[config.mk]
export PLATFORM = ihp-sg13g2
export DESIGN_NAME = uart_tx_tick
export DESIGN_NICKNAME = d
export VERILOG_FILES = /design/src/rtl/uart_pkg.sv /design/src/rtl/edge_detect.sv /design/src/rtl/uart_tx_tick.sv
export SDC_FILE = /design/constraint.sdc
export NUM_CORES = 1
export LEC_CHECK = 0
export BUFFER_PORTS_ARGS = -buffer_cell sg13g2_buf_2
export CORE_MARGIN = 20
export CORE_UTILIZATION = 30
export CTS_BUF_LIST = sg13g2_buf_16
export CTS_CLUSTER_SIZE = 8
export DETAILED_ROUTE_END_ITERATION = 16
export SKIP_LAST_GASP = 1
export SYNTH_ARGS = -nofsm -noshare
export SYNTH_HDL_FRONTEND = slang
export SYNTH_SLANG_ARGS = --single-unit
[constraint.sdc]
create_clock -name clk -period 1.41 [get_ports clk]
set_clock_uncertainty 0.2 [all_clocks]
set_input_delay 0 -clock clk [delete_from_list [all_inputs] [get_ports clk]]
set_output_delay 0 -clock clk [all_outputs]
set_load 0.02 [all_outputs]
[src/rtl/uart_pkg.sv]
// uart_pkg: shared UART transmitter state encoding, parity modes and parity helper
package uart_pkg;
    typedef enum logic [2:0] {IDLE, ARM, START, DATA, PAR, STOP} uart_tx_state_t;
    localparam int PAR_NONE = 0;
    localparam int PAR_EVEN = 1;
    localparam int PAR_ODD  = 2;
    function automatic logic parity_bit(input logic [7:0] d, input int mode);
        return (mode == PAR_ODD) ? ~^d : ^d;
    endfunction
endpackage

[src/rtl/edge_detect.sv]
// edge_detect: one-cycle pulse on each rising edge of a clk-synchronous level
module edge_detect (
    input  logic clk,
    input  logic rst,
    input  logic in,
    output logic rise
);
    logic r_prev;
    // history starts high so a level already high at reset release is not an edge
    always_ff @(posedge clk) begin
        r_prev <= rst ? 1'b1 : in;
    end
    assign rise = in & ~r_prev;
endmodule

[src/rtl/uart_tx_tick.sv]
// uart_tx_tick: valid/ready byte in, start/data/parity/stop frame out, paced by divider ticks
import uart_pkg::*;
module uart_tx_tick #(
    parameter int DATA_BITS = 8,
    parameter int PARITY    = 0,
    parameter int STOP_BITS = 1
) (
    input  logic                 clk,
    input  logic                 rst,
    input  logic                 baud_sq,
    input  logic [DATA_BITS-1:0] tx_data,
    input  logic                 tx_valid,
    output logic                 tx_ready,
    output logic                 tx,
    output logic                 busy,
    output logic                 done
);
    localparam int CW = $clog2(DATA_BITS);
    localparam logic [CW-1:0] LAST_D = CW'(DATA_BITS - 1);
    localparam logic [CW-1:0] LAST_S = CW'(STOP_BITS - 1);
    uart_tx_state_t       r_state, w_state;
    logic [DATA_BITS-1:0] r_shift, w_shift;
    logic [CW-1:0]        r_cnt, w_cnt;
    logic                 r_par, w_par;
    logic                 w_tick, w_accept;
    edge_detect u_edge (
        .clk  (clk),
        .rst  (rst),
        .in   (baud_sq),
        .rise (w_tick)
    );
    assign w_accept = tx_valid & tx_ready;
    // frame sequencing: every move past IDLE waits for a bit tick
    always_comb begin
        w_state = r_state;
        w_shift = r_shift;
        w_cnt   = r_cnt;
        w_par   = r_par;
        case (r_state)
            IDLE: if (w_accept) begin
                w_state = ARM;
                w_shift = tx_data;
                w_par   = parity_bit(8'(tx_data), PARITY);
            end
            ARM: if (w_tick) w_state = START;
            START: if (w_tick) begin
                w_state = DATA;
                w_cnt   = '0;
            end
            DATA: if (w_tick) begin
                w_shift = r_shift >> 1;
                w_state = (r_cnt != LAST_D) ? DATA : (PARITY != PAR_NONE) ? PAR : STOP;
                w_cnt   = (r_cnt == LAST_D) ? '0 : r_cnt + 1'b1;
            end
            PAR: if (w_tick) begin
                w_state = STOP;
                w_cnt   = '0;
            end
            STOP: if (w_tick) begin
                w_state = (r_cnt == LAST_S) ? IDLE : STOP;
                w_cnt   = (r_cnt == LAST_S) ? '0 : r_cnt + 1'b1;
            end
            default: w_state = IDLE;
        endcase
    end
    // state plus registered outputs decoded from the state being entered
    always_ff @(posedge clk) begin
        if (rst) begin
            r_state  <= IDLE;
            r_shift  <= '0;
            r_cnt    <= '0;
            r_par    <= 1'b0;
            tx       <= 1'b1;
            tx_ready <= 1'b1;
            busy     <= 1'b0;
            done     <= 1'b0;
        end else begin
            r_state  <= w_state;
            r_shift  <= w_shift;
            r_cnt    <= w_cnt;
            r_par    <= w_par;
            tx       <= (w_state == START) ? 1'b0 : (w_state == DATA) ? w_shift[0] : (w_state == PAR) ? w_par : 1'b1;
            tx_ready <= (w_state == IDLE);
            busy     <= (w_state != IDLE);
            done     <= (r_state == STOP) && (w_state == IDLE);
        end
    end
endmodule

Word level (Yosys, flattened, before mapping)
Cells that the tools add are included.
{"block": "op_classes", "n_addsub": 1, "mul": 0, "div": 0, "order_cmp": 0, "eq_ne": 14, "shifts": 0, "mux": 23, "bitwise": 3, "n_reduce_logical": 11}
{"cell": "two-way mux 3 bit", "n": 13}
{"cell": "one-hot mux 3 bit (6 select lines)", "n": 1}
{"cell": "two-way mux 8 bit", "n": 2}
{"cell": "one-hot mux 8 bit (2 select lines)", "n": 1}
{"cell": "equality test 3 x 2 -> 1 bit, second input constant", "n": 4}
{"cell": "equality test 3 bit, second input constant", "n": 4}
{"cell": "zero test 3 bit", "n": 3}
{"cell": "one-hot mux 3 bit (3 select lines)", "n": 1}
{"cell": "XOR reduction 8 bit", "n": 1}
{"cell": "inequality test 2 x 1 -> 1 bit, second input constant", "n": 3}
{"cell": "nonzero test 3 bit", "n": 2}
{"cell": "two-way mux 1 bit", "n": 5}
{"cell": "AND reduction 4 bit", "n": 1}
{"cell": "adder 3 x 1 -> 3 bit, second input constant", "n": 1}
{"cell": "equality test 3 x 1 -> 1 bit, second input constant", "n": 1}
{"cell": "inequality test 3 bit, second input constant", "n": 1}
{"cell": "AND reduction 3 bit", "n": 1}
{"cell": "bitwise AND 1 bit", "n": 2}
{"cell": "inequality test 2 bit, second input constant", "n": 1}
{"cell": "nonzero test 2 bit", "n": 1}
{"cell": "OR reduction 2 bit", "n": 1}
{"cell": "logical AND 1 bit", "n": 1}
{"cell": "NOT 1 bit", "n": 1}
{"block": "word_totals", "reg_bits": 20, "latch_bits": 0, "ram_bits": 0, "mem_bits_ro": 0, "in_bits": 12, "output_inout_bits": 4, "wordCells": 62, "mem_count": 0}

Logic depth before layout (Yosys ltp)
Gate-level depths: netlist (run 1).
{"block": "depth", "word_depth": 8, "depth_mapped": 7, "depth_no_buf": 5}

Modules after synthesis
From an unflattened synthesis (run 1), not the netlist that was laid out.
{"block": "unflattened", "hier_cells": 116, "hier_area_um2": 1908.3}
{"mod": "uart_tx_tick", "n_inst": 1, "cells_each": 112, "area_per_inst_um2": 1833.9, "seq_area_each_um2": 930.8}
{"mod": "edge_detect", "n_inst": 1, "cells_each": 4, "area_per_inst_um2": 74.4, "seq_area_each_um2": 49.0}

Worst setup path before layout (run 1)
Ideal clock, no wire load.
{"block": "synth_path", "kind": "reg-to-reg", "from": "register r_state[0]", "to": "register tx", "setup_time_ns": 0.128, "arrival_time_ns": 0.829, "required_time_ns": 1.082, "setup_slack_ns": 0.253, "stages_incl_launch_ff": 7, "path_buffers": 1, "period_less_slack_ns": 1.157, "cell_sequence": "dfrbpq_1 -> nand3b_1 -> buf_4 -> nor2_2 -> or3_2 -> and3_1 -> a22oi_1"}
{"block": "synth_between", "elab_chain_cells": 6, "word_cells_on_any_way": 21, "classes_between": "eq/ne: 8; mux: 12; reduce/logical: 1"}
{"item": "start: declaration", "line": "uart_tx_tick.sv:21", "text": "uart_tx_state_t r_state, w_state;"}
{"item": "start signal: assignment", "line": "uart_tx_tick.sv:78", "text": "r_state <= w_state;"}
{"item": "equality test 3 bit (tied with other cells)", "line": "uart_tx_tick.sv:39", "text": "case (r_state)"}
{"item": "one-hot mux 3 bit (6 select lines)", "line": "uart_tx_tick.sv:39"}
{"item": "equality test 3 bit", "line": "uart_tx_tick.sv:82", "text": "tx <= (w_state == START) ? 1'b0 : (w_state == DATA) ? w_shift[0] : (w_state == PAR) ? w_par : 1'b1;"}
{"item": "two-way mux 1 bit (2 in a row)", "line": "uart_tx_tick.sv:82"}
{"item": "two-way mux 1 bit *", "line": "uart_tx_tick.sv:82"}
{"item": "end signal: assignment", "line": "uart_tx_tick.sv:82"}
{"item": "end: declaration", "line": "uart_tx_tick.sv:14", "text": "output logic tx,"}
Mark *: on every way between the ends. The rest lies on a longest branch, timed or not.
A chain may end at the register's enable or synchronous reset.

Worst setup path after layout (run 1)
{"block": "layout_path", "from": "input port baud_sq", "to": "register tx"}
{"block": "layout_between", "elab_chain_cells": 7, "word_cells_on_any_way": 15, "classes_between": "eq/ne: 3; mux: 11; bitwise: 1"}
{"item": "start: declaration", "line": "uart_tx_tick.sv:10", "text": "input logic baud_sq,"}
{"item": "bitwise AND 1 bit *", "line": "edge_detect.sv:13", "text": "assign rise = in & ~r_prev;"}
{"item": "two-way mux 3 bit, on equally long branches"}
{"item": "one-hot mux 3 bit (6 select lines)", "line": "uart_tx_tick.sv:39"}
{"item": "equality test 3 bit", "line": "uart_tx_tick.sv:82"}
{"item": "two-way mux 1 bit (2 in a row)", "line": "uart_tx_tick.sv:82"}
{"item": "two-way mux 1 bit *", "line": "uart_tx_tick.sv:82"}
Mark *: on every way between the ends. The rest lies on a longest branch, timed or not. The select of a mux whose other input is x is not followed.

==> key figures, run 1 <==
STA
  • Tcrit/Tclk final: 0.923
  • Maximum operating frequency: 768 MHz
  • Tmin final: 1300 ps
  • Max-fanout violation count: 0
  • RSZ-0062 raised after global routing: no
  • Setup TNS: 0 ps
  • Pins Over Slew Limit: 0
  • Final setup viols: 0
  • Final WS setup: 108 ps
  • Rel. slew slack: 0.917
  • Worst slew pin tran: 209 ps
  • Fin. Hold Viols: 0

Global route
  • GRT Total Usage: 0.0340
  • Grt Metal3 use: 0.0579
  • Initial antenna violation count: 0
  • First-pass GRT wire length: 5.36 mm
  • Busiest grt layer: Metal2
  • Global route overflow: 0
  • Grt Metal4 use: 0.000653
  • Metal2 Track Usage GR: 0.0803
  • Largest net degree at the start of global routing: 9
  • Vias in the first global route: 932

Critical path
  • CP Data Arrival Time: 1100 ps
  • WP data required: 1210 ps
  • R2R Setup Slk: 140 ps
  • CP Depth: 8
  • Critical path startpoint category: primary input
  • Worst R2R Start: r_state[2]
  • Setup Crit Path Kind: primary input to flip-flop
  • Cell Chain, Critical Path: dlygate4sd3_1 -> buf_2 -> nand3b_1 -> buf_4 -> or2_2 -> a21oi_1 -> and3_1 -> a22oi_1
  • Crit path capture: tx
  • Worst Setup SP: baud_sq
  • Slowest cell on the critical path: dlygate4sd3_1
  • Buf/Inv on CP: 3
  • Crit Path Max Fanout: 4
  • CP max stage delay: 350 ps
  • Crit end category: flip-flop
  • Worst r2r path cells: 5
  • Reg-to-reg critical path endpoint: r_shift[2]
  • CP delay by family, top: buffers and inverters

Power and ir drop
  • Switching power of the nets: 0.261 mW
  • Share of power burned in combinational logic: 0.085
  • Clock network power share: 0.419
  • Net Sw Frac: 0.158
  • Leakage Power: 233 nW
  • Internal Power: 1.39 mW
  • Part of the power in registers: 0.495
  • VDD IR-drop max: 4730 uV
  • Pwr/cell area: 622 mW/mm^2

Synth
  • Cell count after synthesis: 119
  • Syn Std Cell Area: 0.00200 sq mm
  • Unique masters post-synth: 29
  • Top-area cell type share of the netlist area: 0.491
  • Top cells by area, synth: dfrbpq_1 49%, a21oi_1 5.5%, a22oi_1 5.4%, xnor2_1 5.1%, nor2_1 3.6%
  • Seq/Total Area, Yosys: 0.491
  • Yosys top cell by area: dfrbpq_1
  • Seq cells post-synth: 20
  • Syn_area_per_cell: 16.8 sq um
  • YS warnings: 1

Detailed routing
  • Routed Metal2 length: 1.78 mm
  • Number of DRC markers in iteration 0: 50
  • Post-DRT Antenna Nets: 0
  • WL Metal4: 68 um
  • Drc violations: 0
  • Routed Wire Length: 3.35 mm
  • WL/cell: 19.5 um
  • Vias per cell: 5.47
  • Routed vias: 940
  • DR pass1 iterations: 3
  • WL Metal3: 1.50 mm

Finish
  • # diodes: 0
  • Utilization after layout: 0.432
  • Final Non-Filler Cells: 172
  • Nets@finish: 186
  • Share of layout cells above drive strength 1: 0.163
  • Area grow syn2layout: 32.7%
  • Most frequent cells in the layout: 20 x dfrbpq_1, 20 x tiehi, 15 x buf_2

Placement
  • Routability Congestion: 0.515
  • Pre-CTS setup slack: 117 ps
  • Post-DP HPWL: 2.56 mm
  • Inst Count DP: 155
  • Port Buf Inserts: 15

Die
  • # rows: 20
  • Initial Util: 0.326
  • Die W: 122 um
  • Num ports: 16
  • Tapcell Cnt: 0
  • Core box area: 0.00613 sq mm
  • Die Y: 122 um
  • Area of the die: 0.0148 sq mm

Run
  • Maxcap violations: 0

Hold path
  • HP Start: r_shift[6]
  • Hold Crit Class: flip-flop to flip-flop

Clock tree
  • H-tree levels: 2
  • Num Clock Sinks: 20
  • Longest Clk Path Bufs: 2
  • Clk slew on worst S/H paths: 20 ps
  • Later-pin clock latency in the skew report: 130 ps
  • CTS tree: built
  • Clk root buf: buf_16
  • Cts bufs inserted: 5

Status
  • Outcome: finished, final reports clean
synth_stat cells:
cell,instances
dfrbpq_1,20
a21oi_1,12
a22oi_1,10
nor2_1,10
nand2_1,7
xnor2_1,7
o21ai_1,6
inv_1,5
and2_1,4
nor3_1,4
nor4_1,4
buf_8,3
nand2b_1,3
or2_1,3
a21o_1,2
and3_1,2
buf_1,2
nor2_2,2
nor3_2,2
or3_1,2
buf_4,1
nand2b_2,1
nand3_1,1
nand3b_1,1
nor2b_1,1
or2_2,1
or3_2,1
or4_1,1
tiehi,1
how the worst min path moves through the flow:
stage,end,slack [ps],depth (start not counted)
after floorplan,u_edge.r_prev,-90,1
after global placement,r_cnt[1],-20,2
after detailed placement,r_cnt[1],-20,2
after CTS,r_shift[6],100,2
after global routing,r_shift[1],120,2
final,r_shift[6],100,2
worst register-to-register path, stage by stage, from the launching register on:
cell and delay, ps:
dfrbpq_1 230, nor3_2 130, and3_1 220, buf_1 180
a22oi_1 100, a21oi_1 80
through the flow:
stage	area (sq um)	power [mW]	hold WS, ps
6_report	2650	1.65	96.5
2_1_floorplan	2140	0.917	-91.2
3_5_place_dp	2230	0.943	-21.4
4_1_cts	2640	1.66	98.3
5_1_grt	2650	1.70	122
3_3_place_gp	2230	0.940	-22.9
timing repair:
| action | 4_1_cts | 5_1_grt |
|---|---|---|
| setup buffers | 0 | 1 |
| setup endpoints to repair | 0 | 1 |
| resized for setup | 0 | 0 |
| hold endpoints to repair | 16 | 0 |
| hold buffers | 11 | 0 |
state kept, by name (all words and copies together), names as in the netlist:
| register | count |
|---|---|
| r_shift | 8 |
| r_state | 3 |
| tx | 1 |
| busy | 1 |
| u_edge.r_prev | 1 |
| r_par | 1 |
| tx_ready | 1 |
| r_cnt | 3 |
| done | 1 |
cells by family (layout without fill, tap and decap cells):
family                    count (synthesis)  after routing  share of synthesized area
other                                     1             20                    0.00363
AOI/OAI and AO/OA                        30             30                      0.149
buffers and inverters                    11             45                     0.0636
DFF                                      20             20                      0.491
and+or+nand+nor                          50             50                      0.243
xor gates and xnor gates                  7              7                     0.0509
layer usage:
| metal | vias to the layer above | part of all wire |
|---|---|---|
| Metal4 | 0 | 0.020 |
| Metal3 | 8 | 0.45 |
| Metal5 | - | 0 |
| Metal2 | 411 | 0.53 |
| Metal1 | 521 | - |
area by class of cell:
type | instances | area [sq um]
multi-input cells | 87 | 884
fillers | 380 | 3480
flip-flops and latches | 20 | 980
inverters | 5 | 27.2
tie cells | 20 | 145
repair buffers | 35 | 388
clock buffers | 5 | 227
power groups by stage:
stage	registers [mW]	clock network (mW)	logic, mW
after floorplan	0.823	0	0.0941
after global placement	0.822	0	0.118
after detailed placement	0.822	0	0.121
after CTS	0.817	0.708	0.140
after global routing	0.819	0.729	0.156
final	0.817	0.692	0.140
(Power assumes the default switching activity.)
==> inputs of run 2 (changes only) <==
--- a/config.mk
+++ b/config.mk
@@ -11,6 +11,7 @@
 export CTS_BUF_LIST = sg13g2_buf_16
 export CTS_CLUSTER_SIZE = 8
 export DETAILED_ROUTE_END_ITERATION = 16
+export RECOVER_POWER = 100
 export SKIP_LAST_GASP = 1
 export SYNTH_ARGS = -nofsm -noshare
 export SYNTH_HDL_FRONTEND = slang
==> key figures, run 2 (synthesis results as in run 1) <==
Global route
  • First-pass GRT wire length: 5.36 mm (unchanged)
  • Vias in the first global route: 932 (unchanged)
  • GRT Total Usage: 0.0340 (unchanged)
  • Largest net degree at the start of global routing: 9 (unchanged)
  • Global route overflow: 0 (unchanged)
  • Initial antenna violation count: 0 (unchanged)

STA
  • Final WS setup: 109 ps (+0.507 ps)
  • Hold Slack: 96.6 ps (+0.0463 ps)
  • Worst slew pin tran: 209 ps (-0.221 ps)
  • Tmin final: 1300 ps (-0.507 ps)
  • Tcrit/Tclk final: 0.923 (about the same)
  • Setup TNS: 0 ps (unchanged)
  • Fin. Hold Viols: 0 (unchanged)
  • Maximum operating frequency: 769 MHz (about the same)
  • Max-fanout violation count: 0 (unchanged)
  • RSZ-0062 raised after global routing: no
  • Pins Over Slew Limit: 0 (unchanged)
  • Rel. slew slack: 0.917 (about the same)
  • Final setup viols: 0 (unchanged)

Power and ir drop
  • VDD IR-drop max: 4450 uV (-5.9%)
  • Share of power burned in combinational logic: 0.084 (about the same)
  • Leakage Power: 233 nW (-0.15%)
  • Pwr/cell area: 623 mW/mm^2 (+0.19%)
  • Switching power of the nets: 0.260 mW (-0.25%)
  • Clock network power share: 0.420 (about the same)
  • Net Sw Frac: 0.158 (about the same)
  • Part of the power in registers: 0.496 (about the same)
  • Internal Power: 1.39 mW (-0.13%)

Detailed routing
  • Drc violations: 0 (unchanged)
  • WL Metal4: 80 um (+18%)
  • DR pass1 iterations: 5 (+2)
  • Vias per cell: 5.49 (+0.43%)
  • Routed Metal2 length: 1.76 mm (-1.0%)
  • Post-DRT Antenna Nets: 0 (unchanged)
  • WL/cell: 19.4 um (-0.24%)
  • Routed Wire Length: 3.34 mm (-0.24%)
  • WL Metal3: 1.50 mm (-0.20%)
  • Routed vias: 944 (+0.43%)
  • Number of DRC markers in iteration 0: 40 (-20%)

Placement
  • Inst Count DP: 155 (unchanged)
  • Routability Congestion: 0.515 (unchanged)
  • Post-DP HPWL: 2.56 mm (unchanged)
  • Port Buf Inserts: 15 (unchanged)
  • Pre-CTS setup slack: 117 ps (unchanged)

Finish
  • Area grow syn2layout: 32.2%
  • Max FFs per register: 8 (unchanged)
  • Share of layout cells above drive strength 1: 0.134 (-0.0291)
  • Most frequent cells in the layout: 20 x dfrbpq_1, 20 x tiehi, 13 x buf_1
  • Biggest register: r_shift
  • Utilization after layout: 0.431 (-0.00148)
  • Top Registers: r_shift: 8 flops, r_cnt: 3 flops, r_state: 3 flops
  • Nets@finish: 186 (unchanged)
  • # diodes: 0 (unchanged)
  • Final Non-Filler Cells: 172 (unchanged)

Clock tree
  • H-tree levels: 2 (unchanged)
  • Longest Clk Path Bufs: 2 (unchanged)
  • Num Clock Sinks: 20 (unchanged)
  • Cts bufs inserted: 5 (unchanged)
  • CTS tree: built
  • Clk root buf: buf_16
  • Post-CTS Resized: 0 (unchanged)
  • Clk slew on worst S/H paths: 20 ps (about the same)
  • Later-pin clock latency in the skew report: 130 ps (about the same)

Die
  • Num ports: 16 (unchanged)
  • Initial Util: 0.326 (unchanged)
  • Die Y: 122 um (unchanged)
  • # rows: 20 (unchanged)
  • Core box area: 0.00613 sq mm (unchanged)
  • Area of the die: 0.0148 sq mm (unchanged)
  • Die W: 122 um (unchanged)
  • Tapcell Cnt: 0 (unchanged)

Hold path
  • HP Start: r_shift[6]
  • Hold Crit Class: flip-flop to flip-flop

Critical path
  • Worst R2R Start: r_state[2]
  • Critical path startpoint category: primary input
  • CP Data Arrival Time: 1100 ps (about the same)
  • Worst Setup SP: baud_sq
  • Crit Path Max Fanout: 4 (unchanged)
  • Setup Crit Path Kind: primary input to flip-flop
  • WP data required: 1210 ps (about the same)
  • Crit end category: flip-flop

Status
  • Outcome: finished, final reports clean

Run
  • Maxcap violations: 0 (unchanged)
==> run 2: worst max-delay path, stage by stage <==
cell and delay (ps):
dlygate4sd3_1 350, buf_2 90, nand3b_1 100, buf_4 110, or2_2 120, a21oi_1 130, and3_1 150, a22oi_1 70
==> run 2: power by group through the flow <==
stage                     Clock, mW  Combinational (mW)  Sequential, mW
after floorplan                   0              0.0941           0.823
after global placement            0               0.118           0.822
after detailed placement          0               0.121           0.822
after CTS                     0.708               0.140           0.817
after global routing          0.729               0.154           0.819
final                         0.691               0.138           0.817
==> run 2: stage by stage <==
step / cell area [sq um] / total power, mW
final: 2640 / 1.65
after global routing: 2640 / 1.70
after CTS: 2640 / 1.66
after detailed placement: 2230 / 0.943
after global placement: 2230 / 0.940
after floorplan: 2140 / 0.917
==> run 2: what timing repair did <==
action | CTS | global route
setup buffers | 0 | 1
hold buffers | 11 | 0
endpoints found under the setup margin | 0 | 1
hold endpoints to repair | 16 | 0
==> run 2: worst paths after layout <==
path,to,slack [ps],cells past startpoint
max reg2reg,r_shift[2],140,5
max,tx,110,8
min,r_shift[6],100,2
min reg2reg,r_shift[6],100,2
==> run 2: area by class of cell <==
type / count / area [sq um]
Clock buffer: 5 / 227
Tie cell: 20 / 145
Timing Repair Buffer: 35 / 379
Sequential cell: 20 / 980
Inverter: 5 / 27.2
Fill cell: 383 / 3490
Multi-Input combinational cell: 87 / 884
==> run 2: metal layers <==
layer	up-vias	GRT usage	part of all wire
Metal1	520	-	-
Metal5	-	0	0
Metal3	12	0.0579	0.45
Metal2	412	0.0803	0.53
Metal4	0	0.000653	0.024
==> inputs of run 3 (changes only) <==
--- a/config.mk
+++ b/config.mk
@@ -5,7 +5,7 @@
 export SDC_FILE = /design/constraint.sdc
 export NUM_CORES = 1
 export LEC_CHECK = 0
-export BUFFER_PORTS_ARGS = -buffer_cell sg13g2_buf_2
+export BUFFER_PORTS_ARGS = -buffer_cell sg13g2_buf_1
 export CORE_MARGIN = 20
 export CORE_UTILIZATION = 30
 export CTS_BUF_LIST = sg13g2_buf_16
==> key figures, run 3 (synthesis results as in run 1) <==
Status
  • Outcome: finished, final reports clean

Die
  • Num ports: 16 (unchanged)
  • Initial Util: 0.326 (unchanged)
  • Tapcell Cnt: 0 (unchanged)
  • Die Y: 122 um (unchanged)
  • # rows: 20 (unchanged)
  • Area of the die: 0.0148 sq mm (unchanged)
  • Core box area: 0.00613 sq mm (unchanged)
  • Die W: 122 um (unchanged)

Global route
  • GRT Total Usage: 0.0365 (+0.00241)
  • First-pass GRT wire length: 5.76 mm (+7.5%)
  • Largest net degree at the start of global routing: 9 (unchanged)
  • Vias in the first global route: 1002 (+7.5%)
  • Global route overflow: 0 (unchanged)
  • Initial antenna violation count: 0 (unchanged)

Finish
  • Top Registers: r_shift: 8 flops, r_cnt: 3 flops, r_state: 3 flops
  • Nets@finish: 184 (-1.1%)
  • # diodes: 0 (unchanged)
  • Most frequent cells in the layout: 21 x buf_1, 20 x dfrbpq_1, 20 x tiehi
  • Most common cell after layout, fill and taps aside: buf_1
  • Max FFs per register: 8 (unchanged)
  • Share of layout cells above drive strength 1: 0.0824 (-0.0514)
  • Biggest register: r_shift
  • Final Non-Filler Cells: 170 (-1.2%)
  • Area grow syn2layout: 30.2%

STA
  • Setup TNS: 0 ps (unchanged)
  • Pins Over Slew Limit: 0 (unchanged)
  • Hold Slack: 25.4 ps (-71.2 ps)
  • Worst slew pin tran: 253 ps (+44.0 ps)
  • Final setup viols: 0 (unchanged)
  • Tmin final: 1300 ps (-5.01 ps)
  • RSZ-0062 raised after global routing: no
  • Rel. slew slack: 0.899 (-0.0175)
  • Fin. Hold Viols: 0 (unchanged)
  • Maximum operating frequency: 772 MHz (+0.39%)
  • Max-fanout violation count: 0 (unchanged)
  • Tcrit/Tclk final: 0.919 (-0.00355)

Power and ir drop
  • Switching power of the nets: 0.260 mW (about the same)
  • VDD IR-drop max: 4740 uV (+6.4%)
  • Pwr/cell area: 631 mW/mm^2 (+1.3%)
  • Net Sw Frac: 0.158 (+0.000506)
  • Clock network power share: 0.421 (about the same)
  • Part of the power in registers: 0.498 (+0.002)
  • Internal Power: 1.38 mW (-0.33%)
  • Share of power burned in combinational logic: 0.081 (-0.003)
  • Leakage Power: 234 nW (+0.70%)

Critical path
  • Crit Path Max Fanout: 4 (unchanged)
  • WP data required: 1220 ps (about the same)
  • Setup Crit Path Kind: primary input to flip-flop
  • Critical path startpoint category: primary input
  • CP Data Arrival Time: 1100 ps (about the same)
  • CP max stage delay: 340 ps (about the same)
  • Cell Chain, Critical Path: dlygate4sd3_1 -> buf_1 -> nand3b_1 -> buf_4 -> or2_2 -> a21oi_1 -> and3_1 -> a22oi_1
  • Worst r2r path cells: 5 (unchanged)
  • Crit end category: flip-flop
  • Slowest cell on the critical path: dlygate4sd3_1

Detailed routing
  • DR pass1 iterations: 4 (-1)
  • Routed vias: 927 (-1.8%)
  • Post-DRT Antenna Nets: 0 (unchanged)
  • Routed Wire Length: 3.43 mm (+2.8%)
  • Drc violations: 0 (unchanged)
  • Vias per cell: 5.45 (-0.65%)
  • WL/cell: 20.2 um (+4.0%)
  • Number of DRC markers in iteration 0: 67 (+68%)

Run
  • Maxcap violations: 0 (unchanged)

Clock tree
  • Clk root buf: buf_16
  • Post-CTS Resized: 0 (unchanged)
  • Longest Clk Path Bufs: 2 (unchanged)
  • Num Clock Sinks: 20 (unchanged)
  • Later-pin clock latency in the skew report: 130 ps (about the same)
  • CTS tree: built
  • Clk slew on worst S/H paths: 20 ps (about the same)
  • Cts bufs inserted: 5 (unchanged)
  • H-tree levels: 2 (unchanged)

Placement
  • Port Buf Inserts: 15 (unchanged)
  • Post-DP HPWL: 2.68 mm (+4.7%)
  • Routability Congestion: 0.515 (about the same)
  • Inst Count DP: 154 (-0.65%)

Hold path
  • Hold Crit Class: primary input to flip-flop
  • Hold Crit Depth: 4 (+2)
## run 3: cell types whose count changed in the layout (fill, tap and decap cells not counted)
cell           previous run  this run
buf_2                    10         1
dlygate4sd3_1            11        10
buf_1                    13        21
## run 3: power by group through the flow
stage | Sequential (mW) | Combinational (mW) | Clock [mW]
global placement | 0.821 | 0.112 | 0
floorplan | 0.823 | 0.0941 | 0
global route | 0.820 | 0.149 | 0.730
CTS | 0.818 | 0.132 | 0.706
detailed placement | 0.822 | 0.115 | 0
finish | 0.817 | 0.133 | 0.692
## run 3: worst max-delay path, delay by kind of cell
kind / cells / cell delay (ps)
and+or+nand+nor: 3 / 370
buffers and inverters: 3 / 540
AOI/OAI and AO/OA: 2 / 180
## run 3: layout make-up
type                            count  area, sq um
Clock buffer                        5          227
Fill cell                         382         3530
Inverter                            5         27.2
Multi-Input combinational cell     87          884
Sequential cell                    20          980
Tie cell                           20          145
Timing Repair Buffer               33          339
## run 3: stage by stage
step / area [sq um] / power (mW) / utilization / worst slack [ps]
2_1_floorplan: 2140 / 0.917 / - / 253
3_3_place_gp: 2200 / 0.933 / 0.358 / 179
3_5_place_dp: 2200 / 0.938 / 0.358 / 126
4_1_cts: 2590 / 1.66 / 0.422 / 74.2
5_1_grt: 2600 / 1.70 / 0.424 / 9.06
6_report: 2600 / 1.64 / 0.424 / 114
## run 3: worst paths after layout
check                                 from          to  slack [ps]
worst max register to register  r_state[2]  r_shift[3]         120
worst min-delay path              tx_valid  r_state[0]          30
worst max-delay path               baud_sq          tx         110
worst min register to register  r_shift[2]  r_shift[2]         100
## run 3: timing repair
| action | in CTS | in global routing |
|---|---|---|
| hold buffers | 10 | 0 |
| endpoints found under the hold margin | 11 | 0 |
| setup buffers | 0 | 1 |
| endpoints found under the setup margin | 0 | 7 |
## run 3: metal layers
layer	track usage	vias to the layer above	routed length, um
Metal4	0	2	75
Metal5	0	-	28
Metal3	0.0521	9	1440
Metal1	-	513	-
Metal2	0.0995	403	1890
